<file path="src/rtl/delay_load_pkg.sv">
// Shared constants and state type for the software delay-load controller.
// Used by delay_load_ctrl and reg_word_settle.
package delay_load_pkg;

    localparam int REQ_BIT           = 31;
    localparam int IMM_BIT           = 30;
    localparam int DEFAULT_DELAY_W   = 12;
    localparam int DEFAULT_MAX_DELAY = 4095;

    typedef enum logic [0:0] {
        IDLE  = 1'b0,
        ARMED = 1'b1
    } state_e;

endpackage

</file>
<file path="src/rtl/reg_word_settle.sv">
// Two-stage settle pipeline for a software register word, with rising-edge
// request detection on one selectable bit, evaluated only on stable cycles.
module reg_word_settle
    import delay_load_pkg::*;
#(
    parameter int W        = 32,
    parameter int EDGE_BIT = REQ_BIT
) (
    input  logic         clk,
    input  logic         rst_n,
    input  logic [W-1:0] word_in,
    output logic [W-1:0] word,
    output logic         req
);

    logic [W-1:0] d1_q, d1_d;
    logic [W-1:0] d2_q, d2_d;
    logic [1:0]   fill_q, fill_d;
    logic         primed_q, primed_d;
    logic         last_q, last_d;
    logic         stable_s;

    // fill_q keeps the reset-cleared history from counting as a stable word,
    // so a request bit already high at reset release only primes the detector.
    assign stable_s = fill_q[1] & (d1_q == d2_q);
    assign req      = primed_q & stable_s & d1_q[EDGE_BIT] & ~last_q;
    assign word     = d1_q;

    // Next-state for the settle pipeline and edge-detect history.
    always_comb begin
        d1_d     = word_in;
        d2_d     = d1_q;
        fill_d   = {fill_q[0], 1'b1};
        primed_d = primed_q;
        last_d   = last_q;
        if (stable_s) begin
            primed_d = 1'b1;
            last_d   = d1_q[EDGE_BIT];
        end else begin
            primed_d = primed_q;
            last_d   = last_q;
        end
    end

    // Settle pipeline and edge-detect state registers.
    always_ff @(posedge clk or negedge rst_n) begin
        if (!rst_n) begin
            d1_q     <= '0;
            d2_q     <= '0;
            fill_q   <= 2'b00;
            primed_q <= 1'b0;
            last_q   <= 1'b0;
        end else begin
            d1_q     <= d1_d;
            d2_q     <= d2_d;
            fill_q   <= fill_d;
            primed_q <= primed_d;
            last_q   <= last_d;
        end
    end

endmodule

</file>
<file path="src/rtl/delay_load_ctrl.sv">
// Applies a clamped coarse delay from a software word, immediately or on the
// next F-engine sync. Define DELAY_LOAD_CNT_EN to add the load_count port.
module delay_load_ctrl
    import delay_load_pkg::*;
#(
    parameter int DELAY_W   = DEFAULT_DELAY_W,
    parameter int MAX_DELAY = DEFAULT_MAX_DELAY,
    parameter int CNT_W     = 16
) (
    input  logic               user_clk,
    input  logic               user_rst_n,
    input  logic [31:0]        user_data_in,
    input  logic               sync_in,
    output logic [DELAY_W-1:0] delay_out,
    output logic               delay_load,
    output logic               armed,
    output logic               clamped
`ifdef DELAY_LOAD_CNT_EN
    ,
    output logic [CNT_W-1:0]   load_count
`endif
);

    localparam logic [31:0]        MAX_W = 32'(MAX_DELAY);
    localparam logic [DELAY_W-1:0] MAX_V = DELAY_W'(MAX_DELAY);

    logic [31:0]        word_s;
    logic               req_s;
    logic               imm_s;
    logic [DELAY_W-1:0] new_raw_s;
    logic [DELAY_W-1:0] new_val_s;
    logic               new_clamp_s;
    logic               unused_word_s;

    state_e             state_q, state_d;
    logic [DELAY_W-1:0] pend_val_q, pend_val_d;
    logic               pend_clamp_q, pend_clamp_d;
    logic [DELAY_W-1:0] delay_out_q, delay_out_d;
    logic               delay_load_q, delay_load_d;
    logic               armed_q, armed_d;
    logic               clamped_q, clamped_d;

    reg_word_settle #(
        .W        (32),
        .EDGE_BIT (REQ_BIT)
    ) u_settle (
        .clk     (user_clk),
        .rst_n   (user_rst_n),
        .word_in (user_data_in),
        .word    (word_s),
        .req     (req_s)
    );

    assign imm_s         = word_s[IMM_BIT];
    assign new_raw_s     = word_s[DELAY_W-1:0];
    assign new_clamp_s   = (32'(new_raw_s) > MAX_W);
    assign new_val_s     = new_clamp_s ? MAX_V : new_raw_s;
    assign unused_word_s = ^{word_s[REQ_BIT], word_s[IMM_BIT-1:DELAY_W]};

    // Load FSM: capture on request, apply now or on the next sync. A new
    // request in ARMED is evaluated after the sync so it re-arms or overrides.
    always_comb begin
        state_d      = state_q;
        pend_val_d   = pend_val_q;
        pend_clamp_d = pend_clamp_q;
        delay_out_d  = delay_out_q;
        clamped_d    = clamped_q;
        delay_load_d = 1'b0;
        case (state_q)
            IDLE: begin
                if (req_s) begin
                    pend_val_d   = new_val_s;
                    pend_clamp_d = new_clamp_s;
                    if (imm_s) begin
                        delay_out_d  = new_val_s;
                        clamped_d    = new_clamp_s;
                        delay_load_d = 1'b1;
                    end else begin
                        state_d = ARMED;
                    end
                end else begin
                    state_d = IDLE;
                end
            end
            ARMED: begin
                if (sync_in) begin
                    delay_out_d  = pend_val_q;
                    clamped_d    = pend_clamp_q;
                    delay_load_d = 1'b1;
                    state_d      = IDLE;
                end else begin
                    state_d = ARMED;
                end
                if (req_s) begin
                    pend_val_d   = new_val_s;
                    pend_clamp_d = new_clamp_s;
                    if (imm_s) begin
                        delay_out_d  = new_val_s;
                        clamped_d    = new_clamp_s;
                        delay_load_d = 1'b1;
                        state_d      = IDLE;
                    end else begin
                        state_d = ARMED;
                    end
                end else begin
                    pend_val_d = pend_val_q;
                end
            end
            default: begin
                state_d = IDLE;
            end
        endcase
        armed_d = (state_d == ARMED);
    end

    // Control state and registered outputs.
    always_ff @(posedge user_clk or negedge user_rst_n) begin
        if (!user_rst_n) begin
            state_q      <= IDLE;
            pend_val_q   <= '0;
            pend_clamp_q <= 1'b0;
            delay_out_q  <= '0;
            delay_load_q <= 1'b0;
            armed_q      <= 1'b0;
            clamped_q    <= 1'b0;
        end else begin
            state_q      <= state_d;
            pend_val_q   <= pend_val_d;
            pend_clamp_q <= pend_clamp_d;
            delay_out_q  <= delay_out_d;
            delay_load_q <= delay_load_d;
            armed_q      <= armed_d;
            clamped_q    <= clamped_d;
        end
    end

    assign delay_out  = delay_out_q;
    assign delay_load = delay_load_q;
    assign armed      = armed_q;
    assign clamped    = clamped_q;

`ifdef DELAY_LOAD_CNT_EN
    logic [CNT_W-1:0] load_count_q, load_count_d;

    // Counts applied loads, wrapping naturally at the counter width.
    always_comb begin
        if (delay_load_d) begin
            load_count_d = load_count_q + CNT_W'(1);
        end else begin
            load_count_d = load_count_q;
        end
    end

    // Load counter register.
    always_ff @(posedge user_clk or negedge user_rst_n) begin
        if (!user_rst_n) begin
            load_count_q <= '0;
        end else begin
            load_count_q <= load_count_d;
        end
    end

    assign load_count = load_count_q;
`else
    logic [CNT_W-1:0] unused_cnt_s;
    assign unused_cnt_s = '0;
`endif

endmodule

</file>
<file path="config.mk">
export PLATFORM = ihp-sg13g2
export DESIGN_NAME = delay_load_ctrl
export DESIGN_NICKNAME = d
export VERILOG_FILES = /design/src/rtl/delay_load_pkg.sv /design/src/rtl/reg_word_settle.sv /design/src/rtl/delay_load_ctrl.sv
export SDC_FILE = /design/constraint.sdc
export NUM_CORES = 1
export LEC_CHECK = 0
export ABC_AREA = 1
export BUFFER_PORTS_ARGS = -buffer_cell sg13g2_buf_1
export CAP_MARGIN = 0
export CORE_UTILIZATION = 45
export DETAILED_ROUTE_END_ITERATION = 10
export HOLD_SLACK_MARGIN = 0.06
export PLACE_DENSITY_LB_ADDON = 0.15
export REMOVE_ABC_BUFFERS = 1
export SLEW_MARGIN = 30
export SYNTH_ARGS = -nofsm -noshare
export SYNTH_HDL_FRONTEND = slang
export SYNTH_SLANG_ARGS = --single-unit
</file>
<file path="constraint.sdc">
create_clock -name user_clk -period 2.9 [get_ports user_clk]
set_clock_uncertainty 0.15 [all_clocks]
set_input_delay 0.145 -clock user_clk [delete_from_list [all_inputs] [get_ports user_clk]]
set_output_delay 0.145 -clock user_clk [all_outputs]
set_load 0.02 [all_outputs]
</file>
# Word-level counts from Yosys, hierarchy flattened
# Cells that the tools add are included.
# classes
n_addsub,0
n_mul,0
n_div,0
n_lt_le_gt_ge,0
eq_ne,3
shifts,0
muxes,25
bitwise_logic,6
n_reduce_logical,1
# ops
op,count
$mux 12,6
$eq 32x32->1,1
$pmux 12 s2,1
$mux 1,15
$pmux 1 s2,3
$and 1x1->1,4
$ne 2x1->1 const B,1
$ne 2x2->1 const B,1
$not 1->1,2
$reduce_and 2->1,1
# totals
register_bits,96
latchBits,0
mem_bits_rw,0
mem_bits_ro,0
input_bits,35
out_inout_bits,15
wordCells,46
mem_count,0

# Depth between registers and ports, before layout
# Gate-level depths: netlist of run 1.
# logic_depth
word_depth,7
depth_mapped,15

# Hierarchy
# Synthesis of run 1 repeated with hierarchy kept, for this count alone.
# hier_totals
hier_cells,426
hier_area_um2,7538.8
# modules_own_cells
mod,instances,cells_each,area_per_inst_um2
reg_word_settle,1,274,5024.1
delay_load_ctrl,1,152,2514.8

# Worst setup path after synthesis of run 1
# No wires, ideal clock.
# synth_timing
kind,reg-to-reg
startpoint,"register u_settle.d1_q[8], in the netlist u_settle.word[8]"
endpoint,"register delay_out_q[10], in the netlist delay_out[10]"
setup_ps,118
arrival_time_ps,1105
slack_ps,1527
path_stages_with_launch,16
period_less_slack_ps,1373
cell_sequence,dfrbpq_1 > inv_2 > nand2_2 > nand2_2 > nor2b_2 > nand2_1 > nor2_2 > nand3_1 > nor2_2 > nand3_1 > buf_4 > nand2_2 > buf_8 > nand2_1 > nor2_1 > nor2b_1
# synth_via
elab_chain_len,7
elab_cells_between_ends,9
cone_classes,eq/ne: 2; mux: 2; bitwise: 4; reduce/logical: 1
# synth_rtl
element,line,source
from (decl),reg_word_settle.sv:16,"logic [W-1:0] d1_q, d1_d;"
from (signal assigned),reg_word_settle.sv:48,d1_q <= '0;
from (signal assigned),reg_word_settle.sv:54,d1_q <= d1_d;
$eq 32x32->1 (*),reg_word_settle.sv:25,assign stable_s = fill_q[1] & (d1_q == d2_q);
$and 1x1->1 (*),reg_word_settle.sv:25,
$and 1x1->1 (*) (3 in series),reg_word_settle.sv:26,assign req = primed_q & stable_s & d1_q[EDGE_BIT] & ~last_q;
$mux 12 / $ne 2x2->1 (equally long branches),-,
$pmux 12 s2 / $reduce_and 2->1 (equally long branches),-,
to (signal assigned),delay_load_ctrl.sv:130,delay_out_q <= delay_out_d;
to (decl),delay_load_ctrl.sv:38,"logic [DELAY_W-1:0] delay_out_q, delay_out_d;"
# Every way passes the cells marked *; elsewhere a longest branch is shown, timed or not.
# A chain may end at the register's enable or synchronous reset.

# Worst setup path after layout of run 1
# layout_timing
startpoint,"register u_settle.d1_q[4], in the netlist u_settle.word[4]"
endpoint,"register delay_out_q[10], in the netlist delay_out[10]"
# The elaborated chain is that of the path after synthesis.

==> impl_metrics.ini, run 1 <==
[worst_setup_path]
crit_family = simple AND/OR/NAND/NOR gates
ff2ff_setup_slack_ps = 820
start_kind = register
required_ps = 2970
worst_r2r_startpoint = u_settle.word[4]
crit_fanout = 8
reg2regPathDepth = 12
path_buf_inv = 2
max_stage_delay_ps = 260
slowest_stage = dfrbpq_1
cp-end-kind = register
crit_chain = xnor2_1 > nand2_1 > nor3_2 > nand3_1 > nor2_2 > nand3_1 > buf_1 > nand2_2 > buf_1 > nand2_1 > nor2_1 > nor2b_1
crit_type = register to register
cp.arrival_ps = 2150
cp-startpoint = u_settle.word[4]
rr_endpoint = delay_out[10]

[status]
status = finished, violations left
violations = max-fanout violations

[clock_network]
clk_latency_ps = 330
cts.sinks = 95
cts_max_path_buffers = 2
cts_root_buffer = buf_4
ctsResizeCount = 0
postCtsSetupRepairBufs = 0
cts_hold_buf = 35
path_clk_slew_ps = 40
cts_tree = done
cts_htree_levels = 4
cts_made_buffers = 17

[logic_synthesis]
synthCells = 431
yosysTopAreaCell = dfrbpq_1
synth_seq_cells = 95
synthTopCellsByArea = dfrbpq_1 61%, nand2_1 7.5%, nand2_2 4.3%
yosysUniqueCellTypes = 28
syn_area_mm2 = 0.007651
yosys_warnings = 1
synth_top_area_share_pct = 60.83
avgSynthCellArea_um2 = 17.75
yosysSeqAreaShare_pct = 60.83

[min_path]
worstHoldPathType = register to register
hold_start = u_settle.word[15]
min_to = u_settle.d2_q[15]
min_path_cells = 0

[routing]
drt_first_pass_iters = 4
vias = 3054
drt_iter0_drc = 139
ant_nets = 0
viasPerCell = 5.563
wl_um = 12410
post-route-drc-count = 0
wl_per_cell_um = 22.61

[floorplan]
placeableCoreArea_mm2 = 0.01672
start_util_pct = 45.77
num_rows = 34
dieArea_mm2 = 0.02736
die_w_um = 165.4
taps = 0
die_y_um = 165.4
io_pins = 50

[timing]
drv_fanout = 1
period_minus_slack_ps = 2078
hold_viol_final = 0
setup_viol = 0
fmax_mhz = 481.3
timing.hold.ws_ps = 68.01
slew_violations = 0
tightest_slew_ps = 322.6
slew-limit-headroom_pct = 87.13
fin_setup_tns_ps = 0
rsz0062_at_grt = no
fin_crit_sh_pct = 71.64

[layout]
final_common_cell = dfrbpq_1
final_cell_mix = 95 x dfrbpq_1, 79 x nand2_1, 74 x buf_1
finalNetCount = 585
syn2layout_area_growth_pct = 18.26
antenna_cells = 0
fillers = 937
utilization_pct = 54.12
drive_gt1_share_pct = 14.21

[power]
ir_drop_v = 0.006020
power_w = 0.002750
p_leak_nw = 532.2
p_per_area_mw_per_mm2 = 303.9

[grt]
grt_max_degree = 17
grt_pass1_wl_um = 20370
grt_antenna_before_repair = 0
overflow = 0
track_usage_pct = 6.624
first_global_vias = 3342

[placed_design]
gp_congestion = 0.4737
hpwl_um = 9449
port_buffers = 49

[flow_run]
cap_violations = 0
worst reg2reg max path, stage by stage (launching register included):
cell	delay, ps
dfrbpq_1	260
xnor2_1	220
nand2_1	100
nor3_2	100
nand3_1	180
nor2_2	110
nand3_1	180
buf_1	200
nand2_2	110
buf_1	170
nand2_1	80
nor2_1	60
nor2b_1	40
cells by family (layout without fill, tap and decap cells):
logic type / count (synthesis) / after routing / synth area share, %
other: 1 / 1 / 0.09485
xor gates and xnor gates: 13 / 13 / 2.466
DFF: 95 / 95 / 60.83
muxes: 2 / 2 / 0.4743
and+or+nand+nor: 245 / 245 / 28.50
buffers and inverters: 51 / 169 / 4.766
AOI/OAI and AO/OA: 24 / 24 / 2.869
flip-flops by register name, indices dropped and copies added, names as in the netlist, 2 cells and up:
| name | cells |
|---|---|
| u_settle.d2_q | 32 |
| u_settle.word | 32 |
| delay_out | 12 |
| u_settle.fill_q | 2 |
| pend_val_q | 12 |
layout make-up:
type                       count  area [µm²]  share of cell area [%]
sequential                    95        4654                   51.43
multi-input combinational    284        2625                   29.02
timing repair buffer         109        1109                   12.25
clock buffer                  17       391.9                   4.331
inverter                      42       255.8                   2.827
tie                            1       7.258                 0.08021
clock inverter                 1       5.443                 0.06016
report_power, final:
group	switching (W)	internal [W]
clock network	0.000306	0.000417
registers	0.0000299	0.00181
logic	0.0000995	0.0000908
total	0.000436	0.00231
through the flow:
step	area, µm²	setup WS, ps	cells
finish	9048	822.5	549
detailed placement	8080	860.9	496
floorplan	7542	1107	422
global route	9048	601.9	549
CTS	9048	840.9	549
global placement	8080	913.2	496
how the worst max path moves through the flow:
stage	to	depth (start not counted)	slack, ps
floorplan	delay_out[0]	10	1110
global placement	delay_out[10]	12	910
CTS	delay_out[10]	12	840
detailed placement	delay_out[10]	12	860
finish	delay_out[10]	12	820
global route	delay_out[5]	12	600
Yosys cell counts, drive strengths merged:
library cell and n:
buf 9, nand2b 11, nand3b 12, xor2 5
o21ai 21, tiehi 1, dfrbpq 95, nand2 109
a21oi 2, inv 42, mux2 2, nand3 21
a22oi 1, nor3 8, nor2b 25, xnor2 8
nor4 2, nor2 48, nand4 9
layer usage:
layer	vias up	routed length [µm]	track usage, %
Metal5	-	0	0
Metal1	1677	-	-
Metal3	37	5482	10.75
Metal4	0	316	0
Metal2	1340	6612	16.32
Power figures use the tool's default switching activity.
==> inputs of run 2 (changes only) <==
Clock period 2.9 ns to 2.1 ns, I/O delays scaled along.
==> run 2 against run 1 <==
Effect of this change: the run still ends with max-fanout violations unresolved; global-route usage grew 0.55 points; combinational power grew 56%; final cell count grew 5.6%; first-iteration DRC count grew 27%; clock power grew 38%; sequential share of layout area shrank 2.6 points; fmax grew 13%; core utilization grew 2.9 points; setup slack lost 570 ps; total power grew 39%; non-clock buffer count grew 31; largest power group unchanged.
==> impl_metrics.ini, run 2 (synthesis results as in run 1) <==
[status]
status = finished, violations left
violations = max-fanout violations

[worst_setup_path]
cp-startpoint = u_settle.word[4]
crit_family = simple AND/OR/NAND/NOR gates
worstSetupEndpoint = delay_out[8]
worst_r2r_startpoint = u_settle.word[4]
crit_chain = xnor2_1 > nand2_1 > nor3_2 > nand3_1 > nor2_2 > nand3_1 > buf_1 > buf_1 > nand3b_1 > nor2b_1
reg2regPathDepth = 10
path_buf_inv = 2
slowest_stage = dfrbpq_1
cp.arrival_ps = 1910
crit_fanout = 7
cp-end-kind = register
crit_cells = 10
required_ps = 2170
crit_type = register to register
rr_endpoint = delay_out[8]
max_stage_delay_ps = 250
start_kind = register
ff2ff_setup_slack_ps = 260

[clock_network]
cts_tree = done
cts_made_buffers = 17
cts.sinks = 95
ctsResizeCount = 0
cts_htree_levels = 4
path_clk_slew_ps = 40
clk_latency_ps = 340
cts_root_buffer = buf_4
cts_max_path_buffers = 2

[routing]
wl_per_cell_um = 22.96
ant_nets = 0
drt_iter0_drc = 176
post-route-drc-count = 0
vias = 3151
wl_um = 13310
drt_first_pass_iters = 4
viasPerCell = 5.433

[timing]
drv_fanout = 1
fin_crit_sh_pct = 87.85
slew_violations = 0
tightest_slew_ps = 331.0
setup_viol = 0
period_minus_slack_ps = 1845
hold_viol_final = 0
fmax_mhz = 542.1
fin_setup_tns_ps = 0
rsz0062_at_grt = no
slew-limit-headroom_pct = 86.80

[layout]
final_cell_mix = 95 x dfrbpq_1, 79 x nand2_1, 74 x buf_1
antenna_cells = 0
final_area_mm2 = 0.009538
final_common_cell = dfrbpq_1
syn2layout_area_growth_pct = 24.66
utilization_pct = 57.05
finalNetCount = 616
fillers = 895
drive_gt1_share_pct = 13.97

[power]
p_per_area_mw_per_mm2 = 401.4
ir_drop_v = 0.005038
p_leak_nw = 513.2

[grt]
grt_pass1_wl_um = 21870
first_global_vias = 3484
grt_antenna_before_repair = 0
track_usage_pct = 7.171
overflow = 0
grt_max_degree = 17

[floorplan]
num_rows = 34
io_pins = 50
die_w_um = 165.4
die_y_um = 165.4
placeableCoreArea_mm2 = 0.01672
dieArea_mm2 = 0.02736
taps = 0
start_util_pct = 45.77

[placed_design]
port_buffers = 49
place_area_mm2 = 0.008112
gp_congestion = 0.4734
hpwl_um = 10040

[flow_run]
cap_violations = 0

[min_path]
worstHoldPathType = register to register
==> run 2: changes by cell type in the layout (fill, tap and decap cells not counted), sizes merged <==
cell / change
buf: +3
dlygate4sd3: +28
==> run 2: area by class of cell <==
type	count	area (µm²)	area share [%]
Clock buffer	17	391.9	4.109
Clock inverter	1	5.443	0.05707
Inverter	42	255.8	2.682
Multi-Input combinational cell	284	2625	27.53
Sequential cell	95	4654	48.79
Tie cell	1	7.258	0.07609
Timing Repair Buffer	140	1598	16.76
==> run 2: through the flow <==
step | setup WS, ps | hold WS [ps] | cells | power (W)
global placement | 300.5 | 36.14 | 499 | 0.002783
finish | 255.2 | 66.28 | 580 | 0.003829
global route | 54.35 | 61.07 | 580 | 0.003970
CTS | 244.0 | 61.37 | 577 | 0.003861
detailed placement | 262.5 | 34.77 | 499 | 0.002786
floorplan | 307.3 | -12.77 | 422 | 0.002686
==> run 2: report_power, final <==
group,internal [W],switching [W],total [W]
Combinational,0.000154,0.000142,0.000297
Sequential,0.00249,0.0000401,0.00253
Clock,0.000576,0.000421,0.000997
==> run 2: worst min path at each step <==
stage,cells after the start,end,slack [ps],startpoint
floorplan,0,u_settle.word[0],-10,user_data_in[0]
global placement,0,u_settle.fill_q[1],40,u_settle.fill_q[0]
detailed placement,0,u_settle.fill_q[1],30,u_settle.fill_q[0]
CTS,2,u_settle.word[2],60,user_data_in[2]
global route,2,u_settle.word[13],60,user_data_in[13]
finish,0,u_settle.d2_q[15],70,u_settle.word[15]
==> run 2: routing by layer <==
metal | vias to the layer above | wire length [µm] | global-route usage [%]
Metal5 | - | 0 | 0
Metal4 | 0 | 297 | 0
Metal3 | 30 | 5750 | 11.29
Metal2 | 1381 | 7266 | 18.12
Metal1 | 1740 | - | -
==> run 2: timing repair <==
item | CTS | global route
hold buffers | 60 | 3
endpoints found under the hold margin | 40 | 3
setup buffers | 0 | 0
==> inputs of run 3 (changes only) <==
Settings changed: SYNTH_HIERARCHICAL set to 1.
==> run 3 against run 2 <==
Effect of this change: the run still ends with max-fanout violations unresolved; combinational power decreased by 6%; count of clock-buffer cells in the layout unchanged; via count decreased by 6.4%; global-route usage decreased by 0.50 points; first-iteration DRC count decreased by 44%; sequential power about the same; sequential share of layout area increased by 0.86 points; highest routed layer unchanged; sequential cell count unchanged; critical path depth increased by 3.
==> impl_metrics.ini, run 3 <==
[status]
status = finished, violations left
violations = max-fanout violations

[placed_design]
place_area_mm2 = 0.007922
pre_cts_ws_ps = 271.3
gp_congestion = 0.4718
place_inst = 494
hpwl_um = 8800
port_buffers = 49

[clock_network]
cts_root_buffer = buf_4
clk_latency_ps = 340
cts_made_buffers = 17
cts_tree = done
cts_max_path_buffers = 2
path_clk_slew_ps = 30
cts.sinks = 95
cts_htree_levels = 4

[worst_setup_path]
start_kind = register
ff2ff_setup_slack_ps = 340
reg2regPathDepth = 13
crit_chain = xnor2_1 > nand2_1 > nor2_1 > nand2_1 > nor2b_1 > nand3_1 > nor3_2 > nand2_2 > nand2_2 > buf_1 > nand2_1 > nor2_1 > nor2b_1
crit_family = simple AND/OR/NAND/NOR gates
required_ps = 2170
slowest_stage = dfrbpq_1
path_buf_inv = 1
crit_fanout = 8
cp.arrival_ps = 1830
crit_type = register to register
worst_r2r_startpoint = u_settle/word[9]
cp-end-kind = register
cpMostUsedCell = nand2_1
max_stage_delay_ps = 210
rr_endpoint = delay_out[0]

[logic_synthesis]
synthTopCellsByCount = 95 x dfrbpq_1, 89 x nor2_1, 68 x nand2_1
yosysUniqueCellTypes = 24
yosys_warnings = 4
synth_top_area_share_pct = 61.73
yosysSeqAreaShare_pct = 61.73
synthCells = 426
synth.most_common_cell = dfrbpq_1
synth_ff_type = dfrbpq_1
avgSynthCellArea_um2 = 17.70
syn_area_mm2 = 0.007539
yosysTopAreaCell = dfrbpq_1
synth_seq_cells = 95
synthTopCellsByArea = dfrbpq_1 62%, nor2_1 8.6%, nand2_1 6.5%

[layout]
final_cell_mix = 95 x dfrbpq_1, 89 x nor2_1, 77 x buf_1
antenna_cells = 0
syn2layout_area_growth_pct = 24.33
final_cells = 576
drive_gt1_share_pct = 9.896
multi_input_area_mm2 = 0.002426
fillers = 850
final_common_cell = dfrbpq_1
regArea_mm2 = 0.004654
finalNetCount = 612
final_area_mm2 = 0.009373

[routing]
post-route-drc-count = 0
wl_um = 11750
ant_nets = 0
wl_per_cell_um = 20.40
viasPerCell = 5.122
drt_first_pass_iters = 5
vias = 2950
drt_iter0_drc = 98

[timing]
drv_fanout = 1
tightest_slew_ps = 257.6
slew_violations = 0
period_minus_slack_ps = 1759
rsz0062_at_grt = no
fmax_mhz = 568.6
timing.hold.ws_ps = 70.21
hold_viol_final = 0
fin_setup_tns_ps = 0
setup_viol = 0
fin_crit_sh_pct = 83.75
slew-limit-headroom_pct = 89.73
setup_ws_ps = 341.3

[floorplan]
dieArea_mm2 = 0.02704
start_util_pct = 46.81
die_y_um = 164.4
io_pins = 50
placeableCoreArea_mm2 = 0.01611
taps = 0
num_rows = 33
die_w_um = 164.4

[grt]
grt_pass1_wl_um = 20300
overflow = 0
track_usage_pct = 6.669
grt_antenna_before_repair = 0
first_global_vias = 3303
grt_max_degree = 17

[min_path]
min_to = u_settle/d2_q[26]
worstHoldPathType = register to register
hold_start = u_settle/word[26]
min_path_cells = 0

[power]
p_leak_nw = 485.1
p_per_area_mw_per_mm2 = 406.2
ir_drop_v = 0.01034

[flow_run]
cap_violations = 0
[run 3: cell types whose count changed in the layout (fill, tap and decap cells not counted), sizes merged, moves of 3 or more]
cell	delta
nor2	+50
nand2	-36
a21oi	+23
nand3	-17
o21ai	-13
nand2b	-8
nand4	-8
xnor2	+6
inv	+5
nor3	-3
[run 3: final cells by class]
type,count,share of cell area [%]
inverter,47,2.942
clock buffer,17,4.181
multi-input combinational,273,25.88
tie,1,0.07743
timing repair buffer,142,17.21
sequential,95,49.65
clock inverter,1,0.05807
[run 3: metal layers]
layer | GRT usage (%) | vias up | routed length (µm)
Metal2 | 16.66 | 1246 | 6487
Metal4 | 0 | 0 | 140
Metal5 | 0 | - | 0
Metal3 | 10.63 | 22 | 5123
Metal1 | - | 1682 | -
[run 3: power by group]
| group | switching, W | internal, W | total, W |
|---|---|---|---|
| clock | 0.000422 | 0.000576 | 0.000999 |
| sequential | 0.0000387 | 0.00249 | 0.00253 |
| combinational | 0.000122 | 0.000156 | 0.000279 |
| total | 0.000583 | 0.00322 | 0.00381 |
[run 3: worst max path at each step]
| stage | cells past startpoint | slack [ps] | to | from |
|---|---|---|---|---|
| global route | 16 | 50 | delay_out[7] | u_settle/word[29] |
| finish | 13 | 340 | delay_out[0] | u_settle/word[9] |
| global placement | 12 | 280 | pend_val_q[7] | u_settle/word[5] |
| CTS | 14 | 250 | pend_val_q[4] | u_settle/word[3] |
| detailed placement | 12 | 270 | pend_val_q[4] | u_settle/word[9] |
| floorplan | 12 | -650 | delay_out[10] | u_settle/word[9] |
[run 3: cell families after synthesis]
family | synth area share, %
flip-flops | 61.73
buffers and inverters | 6.089
AND/OR/NAND/NOR | 24.21
XOR/XNOR | 3.466
AO/OA/AOI/OAI | 4.404
other | 0.09627
[run 3: stage by stage]
step / util [%] / total power [W]
6_report: 58.20 / 0.003808
5_1_grt: 58.20 / 0.003948
4_1_cts: 58.04 / 0.003848
3_5_place_dp: 49.18 / 0.002765
3_3_place_gp: 49.18 / 0.002763
2_1_floorplan: - / 0.002673
[run 3: worst reg2reg max path: cells and delay by family, from the launching register on]
family / cells / stage delay [ps]
buffers and inverters: 1 / 180
AND/OR/NAND/NOR: 11 / 960
XOR/XNOR: 1 / 140
flip-flops: 1 / 210
[run 3: repair_timing]
action,CTS,global route
hold buffers,63,1
endpoints found under the hold margin,43,1
resized for setup,0,2
setup endpoints to repair,0,5
setup buffers,0,0
